<file path="src/rtl/irq_ctrl_pkg.sv">
// Shared constants for the machine-mode trap path: CSR addresses, interrupt
// cause codes, the irq_ctrl register-map word indices, and the cause
// priority selector.
package irq_ctrl_pkg;

    localparam logic [11:0] CSR_MSTATUS = 12'h300;
    localparam logic [11:0] CSR_MIE     = 12'h304;
    localparam logic [11:0] CSR_MCAUSE  = 12'h342;
    localparam logic [11:0] CSR_MIP     = 12'h344;

    localparam logic [3:0] CAUSE_MSI = 4'd3;
    localparam logic [3:0] CAUSE_MTI = 4'd7;
    localparam logic [3:0] CAUSE_MEI = 4'd11;

    localparam logic [2:0] ADDR_MSIP        = 3'd0;
    localparam logic [2:0] ADDR_MTIMECMP_LO = 3'd2;
    localparam logic [2:0] ADDR_MTIMECMP_HI = 3'd3;
    localparam logic [2:0] ADDR_MTIME_LO    = 3'd4;
    localparam logic [2:0] ADDR_MTIME_HI    = 3'd5;

    // pend_en = {MEI, MTI, MSI} already masked by the enables.
    // Priority is MEI > MSI > MTI.
    function automatic logic [3:0] sel_cause(input logic [2:0] pend_en);
        logic [3:0] cause;
        if (pend_en[2])      cause = CAUSE_MEI;
        else if (pend_en[0]) cause = CAUSE_MSI;
        else                 cause = CAUSE_MTI;
        return cause;
    endfunction

endpackage

</file>
<file path="src/rtl/irq_ctrl_mtimer.sv">
// mtimer: machine timer. Holds the prescaler, mtime and mtimecmp, their bus
// write ports, and the registered MTIP compare.
// Ports:
//   ctrl_clk, ctrl_reset_n  clock, async active-low reset
//   i_wen, i_addr, i_wdata  register write port (word index)
//   o_mtime, o_mtimecmp     current register values (for bus reads)
//   o_mtip                  registered mtime >= mtimecmp
module mtimer
    import irq_ctrl_pkg::*;
#(
    parameter int unsigned TICK_DIV = 1
) (
    input  logic        ctrl_clk,
    input  logic        ctrl_reset_n,
    input  logic        i_wen,
    input  logic [2:0]  i_addr,
    input  logic [31:0] i_wdata,
    output logic [63:0] o_mtime,
    output logic [63:0] o_mtimecmp,
    output logic        o_mtip
);

    logic [15:0] r_presc;
    logic [63:0] r_mtime;
    logic [63:0] r_mtimecmp;
    logic        r_mtip;
    logic        w_tick;

    assign w_tick = (r_presc == 16'(TICK_DIV - 1));

    always_ff @(posedge ctrl_clk or negedge ctrl_reset_n) begin
        if (!ctrl_reset_n) begin
            r_presc <= '0;
        end else if (w_tick) begin
            r_presc <= '0;
        end else begin
            r_presc <= r_presc + 16'd1;
        end
    end

    // A bus write to either half overrides the tick increment; the other
    // half keeps its value.
    always_ff @(posedge ctrl_clk or negedge ctrl_reset_n) begin
        if (!ctrl_reset_n) begin
            r_mtime <= '0;
        end else if (i_wen && i_addr == ADDR_MTIME_LO) begin
            r_mtime[31:0] <= i_wdata;
        end else if (i_wen && i_addr == ADDR_MTIME_HI) begin
            r_mtime[63:32] <= i_wdata;
        end else if (w_tick) begin
            r_mtime <= r_mtime + 64'd1;
        end
    end

    always_ff @(posedge ctrl_clk or negedge ctrl_reset_n) begin
        if (!ctrl_reset_n) begin
            r_mtimecmp <= '1;
        end else if (i_wen && i_addr == ADDR_MTIMECMP_LO) begin
            r_mtimecmp[31:0] <= i_wdata;
        end else if (i_wen && i_addr == ADDR_MTIMECMP_HI) begin
            r_mtimecmp[63:32] <= i_wdata;
        end
    end

    always_ff @(posedge ctrl_clk or negedge ctrl_reset_n) begin
        if (!ctrl_reset_n) begin
            r_mtip <= 1'b0;
        end else begin
            r_mtip <= (r_mtime >= r_mtimecmp);
        end
    end

    assign o_mtime    = r_mtime;
    assign o_mtimecmp = r_mtimecmp;
    assign o_mtip     = r_mtip;

endmodule

</file>
<file path="src/rtl/irq_ctrl.sv">
// irq_ctrl: machine-mode interrupt controller. Synchronises ext_irq, holds
// msip, instantiates the machine timer, publishes {MEIP,MTIP,MSIP} and runs
// the trap-request FSM.
// Ports:
//   ctrl_clk, ctrl_reset_n            clock, async active-low reset
//   bus_wen/ren/addr/wdata, bus_rdata register bus (rdata registered)
//   ext_irq                           async level external interrupt
//   mie_msie/mtie/meie, ctrl_mie      per-source and global enables
//   irq_pending                       {MEIP, MTIP, MSIP}
//   trap_req, trap_info, trap_ack     trap handshake, info = {1, cause}
//   ctrl_mret                         mret retired
//
// state      | meaning
// ST_IDLE    | no request; waiting for an enabled pending interrupt
// ST_REQ     | trap_req high, trap_info frozen until ack or withdrawal
// ST_HANDLER | trap taken; no new request until mret
module irq_ctrl
    import irq_ctrl_pkg::*;
#(
    parameter int unsigned TICK_DIV = 1
) (
    input  logic        ctrl_clk,
    input  logic        ctrl_reset_n,
    input  logic        bus_wen,
    input  logic        bus_ren,
    input  logic [2:0]  bus_addr,
    input  logic [31:0] bus_wdata,
    output logic [31:0] bus_rdata,
    input  logic        ext_irq,
    input  logic        mie_msie,
    input  logic        mie_mtie,
    input  logic        mie_meie,
    input  logic        ctrl_mie,
    output logic [2:0]  irq_pending,
    output logic        trap_req,
    output logic [4:0]  trap_info,
    input  logic        trap_ack,
    input  logic        ctrl_mret
);

    typedef enum logic [1:0] {
        ST_IDLE    = 2'd0,
        ST_REQ     = 2'd1,
        ST_HANDLER = 2'd2
    } state_t;

    state_t      r_state, w_state_nxt;
    logic        r_sync1, r_sync2;
    logic        r_msip;
    logic [31:0] r_rdata;
    logic [4:0]  r_trap_info;
    logic [31:0] w_rdata_nxt;
    logic [63:0] w_mtime, w_mtimecmp;
    logic        w_mtip;
    logic [2:0]  w_pending, w_pend_en;
    logic        w_take;

    mtimer #(.TICK_DIV(TICK_DIV)) u_mtimer (
        .ctrl_clk     (ctrl_clk),
        .ctrl_reset_n (ctrl_reset_n),
        .i_wen        (bus_wen),
        .i_addr       (bus_addr),
        .i_wdata      (bus_wdata),
        .o_mtime      (w_mtime),
        .o_mtimecmp   (w_mtimecmp),
        .o_mtip       (w_mtip)
    );

    always_ff @(posedge ctrl_clk or negedge ctrl_reset_n) begin
        if (!ctrl_reset_n) begin
            r_sync1 <= 1'b0;
            r_sync2 <= 1'b0;
        end else begin
            r_sync1 <= ext_irq;
            r_sync2 <= r_sync1;
        end
    end

    always_ff @(posedge ctrl_clk or negedge ctrl_reset_n) begin
        if (!ctrl_reset_n) begin
            r_msip <= 1'b0;
        end else if (bus_wen && bus_addr == ADDR_MSIP) begin
            r_msip <= bus_wdata[0];
        end
    end

    always_comb begin
        w_rdata_nxt = '0;
        case (bus_addr)
            ADDR_MSIP:        w_rdata_nxt = {31'd0, r_msip};
            ADDR_MTIMECMP_LO: w_rdata_nxt = w_mtimecmp[31:0];
            ADDR_MTIMECMP_HI: w_rdata_nxt = w_mtimecmp[63:32];
            ADDR_MTIME_LO:    w_rdata_nxt = w_mtime[31:0];
            ADDR_MTIME_HI:    w_rdata_nxt = w_mtime[63:32];
            default:          w_rdata_nxt = '0;
        endcase
    end

    // Sampled from pre-edge register values, so a same-cycle write reads old.
    always_ff @(posedge ctrl_clk or negedge ctrl_reset_n) begin
        if (!ctrl_reset_n) begin
            r_rdata <= '0;
        end else if (bus_ren) begin
            r_rdata <= w_rdata_nxt;
        end
    end

    assign w_pending = {r_sync2, w_mtip, r_msip};
    assign w_pend_en = w_pending & {mie_meie, mie_mtie, mie_msie};
    assign w_take    = ctrl_mie && (|w_pend_en);

    always_ff @(posedge ctrl_clk or negedge ctrl_reset_n) begin
        if (!ctrl_reset_n) begin
            r_state <= ST_IDLE;
        end else begin
            r_state <= w_state_nxt;
        end
    end

    always_comb begin
        w_state_nxt = r_state;
        case (r_state)
            ST_IDLE: begin
                if (w_take) w_state_nxt = ST_REQ;
            end
            ST_REQ: begin
                // Ack wins over withdrawal when both occur together.
                if (trap_ack)      w_state_nxt = ST_HANDLER;
                else if (!ctrl_mie) w_state_nxt = ST_IDLE;
            end
            ST_HANDLER: begin
                if (ctrl_mret) w_state_nxt = ST_IDLE;
            end
            default: w_state_nxt = ST_IDLE;
        endcase
    end

    always_ff @(posedge ctrl_clk or negedge ctrl_reset_n) begin
        if (!ctrl_reset_n) begin
            r_trap_info <= '0;
        end else if (r_state == ST_IDLE && w_take) begin
            r_trap_info <= {1'b1, sel_cause(w_pend_en)};
        end
    end

    assign bus_rdata   = r_rdata;
    assign irq_pending = w_pending;
    assign trap_req    = (r_state == ST_REQ);
    assign trap_info   = r_trap_info;

endmodule
</file>
<file path="config.mk">
export PLATFORM = ihp-sg13g2
export DESIGN_NAME = irq_ctrl
export DESIGN_NICKNAME = d
export VERILOG_FILES = /design/src/rtl/irq_ctrl_pkg.sv /design/src/rtl/irq_ctrl_mtimer.sv /design/src/rtl/irq_ctrl.sv
export SDC_FILE = /design/constraint.sdc
export NUM_CORES = 1
export LEC_CHECK = 0
export ABC_AREA = 1
export BUFFER_PORTS_ARGS = -buffer_cell sg13g2_buf_2
export CORE_MARGIN = 20
export CORE_UTILIZATION = 45
export CTS_CLUSTER_SIZE = 6
export DETAILED_ROUTE_END_ITERATION = 8
export GPL_ROUTABILITY_DRIVEN = 0
export HOLD_SLACK_MARGIN = 0.1
export MAX_ROUTING_LAYER = Metal4
export PLACE_DENSITY = 0.66
export SKIP_LAST_GASP = 1
export SLEW_MARGIN = 30
export SYNTH_ARGS = -nofsm -noshare
export SYNTH_HDL_FRONTEND = slang
export SYNTH_SLANG_ARGS = --single-unit
</file>
<file path="constraint.sdc">
create_clock -name ctrl_clk -period 2.5 [get_ports ctrl_clk]
set_input_delay 0.25 -clock ctrl_clk [delete_from_list [all_inputs] [get_ports ctrl_clk]]
set_output_delay 0.25 -clock ctrl_clk [all_outputs]
set_load 0.02 [all_outputs]
</file>
==> impl_metrics.sql, run 1 <==
INSERT INTO impl_metrics (metric_group, metric, value, unit) VALUES
('status', 'outcome', 'complete, but fails checks', ''),
('status', 'violations', 'fanout limit, setup timing', ''),
('setup_path', 'rr_startpoint', 'u_mtimer.o_mtime[0]', ''),
('final_layout', 'register_area', '9067', 'sq um'),
('setup_path', 'cp_slowest_stage_delay', '0.21', 'ns'),
('setup_path', 'required', '2.74', 'ns'),
('final_layout', 'n_antenna_cell', '0', ''),
('pwr', 'pwr-share-clk', '0.300', ''),
('final_layout', 'stdcell_count', '1665', ''),
('drt', 'drt-total-wl', '46350', 'um'),
('setup_path', 'timing.reg2reg.setup_slack', '-0.15', 'ns'),
('pwr', 'combinationalPowerShare', '0.164', ''),
('sta', 'final_critical_path_setup_slack', '-0.1488', 'ns'),
('setup_path', 'r2r_end', 'u_mtimer.o_mtime[57]', ''),
('synth', 'syn_nets', '1447', ''),
('floorplanning', 'initial_utilization', '0.4650', ''),
('floorplanning', 'core-area', '41350', 'sq um'),
('grt', 'first_global_vias', '10606', ''),
('place', 'placed_cells', '1531', ''),
('setup_path', 'crit_slowest_cell', 'sg13g2_nand4_1', ''),
('setup_path', 'timing.critical_path.to_type', 'flip-flop', ''),
('cts', 'cts.path.max_buffers', '3', ''),
('final_layout', 'num-fill-cells', '2345', ''),
('final_layout', 'multi_input_combinational_cell_area', '8548', 'sq um'),
('pwr', 'netSwitchingFraction', '0.2429', ''),
('grt', 'maximum_number_of_pins_on_one_net_before_global_route_repair', '17', ''),
('cts', 'cts.sink_count', '185', ''),
('sta', 'drv_fanout', '1', ''),
('final_layout', 'drive_gt1_frac', '0.1099', ''),
('drt', 'drtPass1Iterations', '4', ''),
('synth', 'postSynthAreaPerCell', '13.72', 'sq um'),
('setup_path', 'worst_setup_path_start_kind', 'flip-flop', ''),
('cts', 'total_clock_buffers_created_by_cts', '49', ''),
('pwr', 'seq_power_share', '0.536', ''),
('cts', 'cts.root.buffer_cell', 'sg13g2_buf_8', ''),
('pwr', 'static_leak', '1.283', 'uW'),
('floorplanning', 'fp.dieW', '246.7', 'um'),
('sta', 'finalHoldViolations', '0', ''),
('floorplanning', 'die-area', '60860', 'sq um'),
('sta', 'finalSetupViolCount', '14', ''),
('synth', 'synth_cell_types', '28', ''),
('job', 'max-cap-violations', '0', ''),
('grt', 'global_route.overflow_total', '0', ''),
('synth', 'dominantRegCellSynth', 'sg13g2_dfrbpq_1', ''),
('setup_path', 'timing.critical_path.arrival', '2.89', 'ns'),
('place', 'buffer_ports.inserted', '86', ''),
('sta', 'timing.fmax', '0.3775', 'GHz'),
('pwr', 'power.density_cell_area', '417.4', 'nW/um^2'),
('drt', 'route.detailed.vias_per_inst', '6.380', ''),
('drt', 'route.layer.metal2.wl', '22750', 'um'),
('sta', 'final-max-slew-violation-count', '0', ''),
('place', 'dp_area', '20350', 'sq um'),
('synth', 'synth-seq-area-share', '0.4714', ''),
('grt', 'globalRouteTotalUtil', '0.1366', ''),
('cts', 'clk_pin_slew_worst_paths', '0.03', 'ns'),
('hold_path', 'min-delay-path-class', 'in -> async', ''),
('setup_path', 'crit_type', 'reg -> reg', ''),
('drt', 'dr_total_vias', '10622', ''),
('drt', 'drc', '0', ''),
('final_layout', 'mostFrequentLayoutCells', '222 x sg13g2_nand2_1, 201 x sg13g2_inv_1, 198 x sg13g2_o21ai_1', ''),
('pwr', 'cellInternalPower', '7245', 'uW'),
('final_layout', 'final_common_cell', 'sg13g2_nand2_1', ''),
('cts', 'tritoncts', 'done', ''),
('setup_path', 'critical_path.max_fanout', '8', ''),
('synth', 'synth_seq_cells', '185', ''),
('drt', 'top_layer', 'Metal4', ''),
('setup_path', 'critPathMostFrequentCell', 'sg13g2_nor3_2', ''),
('floorplanning', 'die_height', '246.7', 'um'),
('drt', 'metal4_wirelength', '2011', 'um'),
('floorplanning', 'tapcell.inserted', '0', ''),
('pwr', 'power.net_switching', '2325', 'uW');
==> synth_stat cells (2+ instances only) <==
| cell | n | area (sq um) |
|---|---|---|
| sg13g2_nand3b_1 | 7 | 88.91 |
| sg13g2_nor4_1 | 25 | 272.2 |
| sg13g2_a21oi_1 | 105 | 952.6 |
| sg13g2_nor3_1 | 23 | 208.7 |
| sg13g2_buf_4 | 2 | 29.03 |
| sg13g2_a21o_1 | 14 | 177.8 |
| sg13g2_inv_1 | 196 | 1067 |
| sg13g2_and2_1 | 5 | 45.36 |
| sg13g2_a22oi_1 | 55 | 596.7 |
| sg13g2_dfrbpq_1 | 185 | 9063 |
| sg13g2_o21ai_1 | 198 | 1796 |
| sg13g2_a221oi_1 | 21 | 304.8 |
| sg13g2_and3_1 | 2 | 25.40 |
| sg13g2_nor3_2 | 7 | 114.3 |
| sg13g2_buf_1 | 82 | 595.1 |
| sg13g2_nand2_2 | 4 | 43.55 |
| sg13g2_xnor2_1 | 32 | 464.5 |
| sg13g2_xor2_1 | 6 | 87.09 |
| sg13g2_nand4_1 | 14 | 152.4 |
| sg13g2_nand2b_1 | 11 | 99.79 |
| sg13g2_nand3_1 | 33 | 299.4 |
| sg13g2_nor2_1 | 139 | 1009 |
| sg13g2_nor2_2 | 2 | 21.77 |
| sg13g2_nand2_1 | 224 | 1626 |
| sg13g2_nor2b_1 | 6 | 54.43 |
==> worst max-delay path by stage <==
stage | from | end | cells past startpoint
after floorplan | u_mtimer.o_mtime[1] | u_mtimer.o_mtime[59] | 19
after global placement | u_mtimer.o_mtime[0] | u_mtimer.o_mtime[59] | 18
after detailed placement | u_mtimer.o_mtime[0] | u_mtimer.o_mtime[59] | 18
after CTS | u_mtimer.o_mtime[0] | u_mtimer.o_mtime[57] | 19
after global routing | u_mtimer.o_mtime[0] | u_mtimer.o_mtime[57] | 19
final | u_mtimer.o_mtime[0] | u_mtimer.o_mtime[57] | 19
==> area by class of cell <==
type	instances	area share
multi-input combinational	934	0.3728
timing repair buffer	293	0.1175
inverter	197	0.04700
clock inverter	7	0.001662
sequential	185	0.3954
clock buffer	49	0.06560
==> repair_timing <==
action / 4_1_cts / 5_1_grt
endpoints found under the hold margin: 74 / 0
setup buffers: 2 / 36
resized for setup: 0 / 21
pin swaps: 1 / 19
endpoints found under the setup margin: 7 / 24
hold buffers: 40 / 0
==> worst max-delay path, delay by kind of cell (launching register included) <==
kind,cells,cell delay [ns]
AOI/OAI and AO/OA,2,0.18
buffers and inverters,3,0.36
DFF,1,0.20
and+or+nand+nor,14,1.78
==> cells by family after synthesis <==
family	share of synthesized area
compound gates	0.1991
xor+xnor	0.02869
buf+inv	0.08881
flops	0.4714
simple gates	0.2120
==> power by group through the flow <==
stage | sequential [uW] | clock (uW) | combinational [uW]
2_1_floorplan | 5010 | 0 | 1060
3_3_place_gp | 5140 | 0 | 1450
3_5_place_dp | 5150 | 0 | 1470
4_1_cts | 5120 | 2880 | 1530
5_1_grt | 5190 | 3020 | 1750
6_report | 5130 | 2870 | 1570
==> state kept, by name, indices dropped and copies added (netlist names) <==
register             count
r_sync1                  1
r_msip                   1
trap_info                3
r_sync2                  1
u_mtimer.o_mtime        64
u_mtimer.r_presc        16
u_mtimer.o_mtip          1
u_mtimer.o_mtimecmp     64
r_state                  2
bus_rdata               32
==> metrics by stage <==
step           setup WS [ns]  TNS [ns]
2_1_floorplan         0.1351         0
3_3_place_gp         0.08837         0
3_5_place_dp        -0.02848  -0.07869
4_1_cts             0.009333         0
5_1_grt              -0.2896    -3.889
6_report             -0.1488   -0.9714
==> routing by layer <==
metal / GRT usage / vias to the layer above
Metal1: - / 5328
Metal5: - / -
Metal3: 0.1661 / 335
Metal4: 0.001355 / 0
Metal2: 0.2342 / 4959
No activity file was read; power rests on OpenSTA's default activity.
==> run 2, diff against run 1 <==
Settings changed: SETUP_SLACK_MARGIN set to 0.5.
==> impl_metrics.sql, run 2 (same netlist as run 1, synthesis figures left out) <==
INSERT INTO impl_metrics (metric_group, metric, value, unit) VALUES
('status', 'outcome', 'complete, but fails checks', ''),
('status', 'violations', 'fanout limit, setup timing', ''),
('hold_path', 'worstHoldPathCells', '3', ''),
('setup_path', 'timing.critical_path.arrival', '2.77', 'ns'),
('setup_path', 'critPathMostFrequentCell', 'sg13g2_buf_1', ''),
('final_layout', 'mostFrequentLayoutCells', '205 x sg13g2_buf_1, 200 x sg13g2_nand2_1, 198 x sg13g2_o21ai_1', ''),
('final_layout', 'final_common_cell', 'sg13g2_buf_1', ''),
('setup_path', 'timing.reg2reg.setup_slack', '-0.02', 'ns'),
('final_layout', 'multi_input_combinational_cell_area', '8691', 'sq um'),
('pwr', 'static_leak', '1.237', 'uW'),
('drt', 'route.detailed.vias_per_inst', '6.300', ''),
('final_layout', 'n_antenna_cell', '0', ''),
('setup_path', 'r2r_end', 'u_mtimer.o_mtime[12]', ''),
('setup_path', 'worst_r2r_path_depth', '27', ''),
('cts', 'cts_max_level', '5', ''),
('sta', 'drv_fanout', '1', ''),
('floorplanning', 'die-area', '60860', 'sq um'),
('floorplanning', 'die_height', '246.7', 'um'),
('setup_path', 'cp_slowest_stage_delay', '0.19', 'ns'),
('floorplanning', 'tapcell.inserted', '0', ''),
('cts', 'cts.path.max_buffers', '3', ''),
('grt', 'global_route.overflow_total', '0', ''),
('drt', 'drt_first_iter_violations', '667', ''),
('grt', 'antenna_found_initial', '0', ''),
('final_layout', 'num-fill-cells', '2326', ''),
('sta', 'final_critical_path_setup_slack', '-0.01721', 'ns'),
('setup_path', 'crit_type', 'reg -> reg', ''),
('final_layout', 'flow.area_growth_from_synthesis', '23.16', '%'),
('pwr', 'cellInternalPower', '7279', 'uW'),
('sta', 'finClkSkew', '0.008463', 'ns'),
('setup_path', 'rr_startpoint', 'u_mtimer.o_mtime[1]', ''),
('cts', 'total_clock_buffers_created_by_cts', '49', ''),
('setup_path', 'crit_slowest_cell', 'sg13g2_dfrbpq_2', ''),
('sta', 'rsz0062_at_grt', 'true', ''),
('pwr', 'pwr-share-clk', '0.300', ''),
('grt', 'grt.busiest_layer', 'Metal2', ''),
('cts', 'clk_pin_slew_worst_paths', '0.03', 'ns'),
('cts', 'cts.sink_count', '185', ''),
('setup_path', 'worst_setup_path_start_kind', 'flip-flop', ''),
('setup_path', 'timing.critical_path.to_type', 'flip-flop', ''),
('drt', 'route.antenna.remaining_nets', '0', ''),
('sta', 'timing.fmax', '0.3973', 'GHz'),
('hold_path', 'min-delay-path-class', 'in -> reg', ''),
('pwr', 'worst_ir_drop_vdd', '7.487', 'mV'),
('setup_path', 'critical_path.max_fanout', '3', ''),
('grt', 'first_global_vias', '10809', ''),
('sta', 'crit_path_time_final', '2.517', 'ns'),
('sta', 'finalHoldViolations', '0', ''),
('final_layout', 'drive_gt1_frac', '0.1394', ''),
('hold_path', 'worstHoldStart', 'bus_wen', ''),
('grt', 'global_route.usage.metal4', '0.003993', ''),
('drt', 'drt-total-wl', '47210', 'um'),
('drt', 'routed_wire_length_per_instance', '27.19', 'um'),
('grt', 'gr-usage-metal3', '0.1666', ''),
('cts', 'tritoncts', 'done', ''),
('sta', 'layout_worst_path_cycle_share', '1.007', ''),
('pwr', 'seq_power_share', '0.531', ''),
('pwr', 'power.net_switching', '2372', 'uW'),
('sta', 'finalSetupViolCount', '2', ''),
('setup_path', 'required', '2.75', 'ns'),
('place', 'dp_worst_setup_slack', '0.04245', 'ns'),
('final_layout', 'layout.core_utilization', '0.5727', ''),
('drt', 'drc', '0', ''),
('drt', 'dr_total_vias', '10937', ''),
('final_layout', 'register_area', '9068', 'sq um'),
('grt', 'globalRouteTotalUtil', '0.1402', ''),
('cts', 'cts.root.buffer_cell', 'sg13g2_buf_8', ''),
('grt', 'grt_pass1_wl', '72850', 'um'),
('sta', 'final-max-slew-violation-count', '0', ''),
('final_layout', 'finalNetCount', '1776', ''),
('job', 'max-cap-violations', '0', ''),
('sta', 'timing.max_slew.rel_slack', '0.7607', ''),
('floorplanning', 'fp.dieW', '246.7', 'um'),
('floorplanning', 'floorplan.rows', '53', ''),
('pwr', 'netSwitchingFraction', '0.2458', ''),
('sta', 'worst_slew_pin_slew', '0.6001', 'ns'),
('hold_path', 'worst_hold_path.endpoint', 'r_msip', ''),
('floorplanning', 'initial_utilization', '0.4650', ''),
('grt', 'maximum_number_of_pins_on_one_net_before_global_route_repair', '17', ''),
('floorplanning', 'ios', '87', ''),
('grt', 'grtUsagemetal2', '0.2425', ''),
('cts', 'insertion_delay', '0.38', 'ns'),
('pwr', 'combinationalPowerShare', '0.169', ''),
('drt', 'drtPass1Iterations', '5', ''),
('place', 'detailedPlacementHpwl', '35080', 'um'),
('pwr', 'power.density_cell_area', '407.6', 'nW/um^2'),
('floorplanning', 'core-area', '41350', 'sq um'),
('place', 'buffer_ports.inserted', '86', '');
## run 2: how the worst max path moves through the flow
stage / start / end
4_1_cts: u_mtimer.o_mtime[1] / u_mtimer.o_mtime[59]
3_3_place_gp: u_mtimer.o_mtime[1] / u_mtimer.o_mtime[59]
6_report: u_mtimer.o_mtime[1] / u_mtimer.o_mtime[12]
2_1_floorplan: u_mtimer.o_mtime[1] / u_mtimer.o_mtime[59]
3_5_place_dp: u_mtimer.o_mtime[0] / u_mtimer.o_mtime[59]
5_1_grt: u_mtimer.o_mtime[1] / u_mtimer.o_mtime[9]
## run 2: routing by layer
metal,part of all wire,wire length (um),vias up
Metal4,0.055,2575,0
Metal1,-,-,5463
Metal5,0,0,-
Metal2,0.49,22960,5041
Metal3,0.46,21670,433
## run 2: power groups by stage
| stage | logic (uW) | registers [uW] | clock network [uW] |
|---|---|---|---|
| floorplan | 1060 | 5010 | 0 |
| global placement | 1450 | 5130 | 0 |
| detailed placement | 1470 | 5140 | 0 |
| CTS | 1580 | 5110 | 2900 |
| global route | 1810 | 5190 | 3030 |
| finish | 1630 | 5120 | 2890 |
## run 2: final cells by class
type	instances	share of cell area
clock buffer	50	0.06383
clock inverter	7	0.001609
inverter	197	0.04613
multi-input combinational	934	0.3670
sequential	185	0.3830
timing repair buffer	363	0.1385
## run 2: worst max-delay path, delay by kind of cell (launching register included)
family	cells	cell delay, ns
and+or+nand+nor	5	0.60
DFF	1	0.19
buffers and inverters	19	1.30
AOI/OAI and AO/OA	2	0.18
xor gates and xnor gates	1	0.12
## run 2: timing repair
| item | 4_1_cts | 5_1_grt |
|---|---|---|
| setup buffers | 83 | 20 |
| pin swaps | 13 | 34 |
| hold endpoints to repair | 73 | 1 |
| gates resized for setup | 34 | 52 |
| setup endpoints to repair | 41 | 54 |
| hold buffers | 38 | 1 |
## run 2: through the flow
stage	area, sq um	power [uW]	instances	setup TNS [ns]	hold slack, ns
3_3_place_gp	20390	6577	1537	0	0.1845
6_report	23680	9652	1736	-0.02546	0.1240
4_1_cts	23310	9592	1715	0	0.1013
5_1_grt	23680	10030	1736	-1.892	0.1008
2_1_floorplan	19240	6073	1401	0	0.1836
3_5_place_dp	20390	6615	1537	0	0.1862
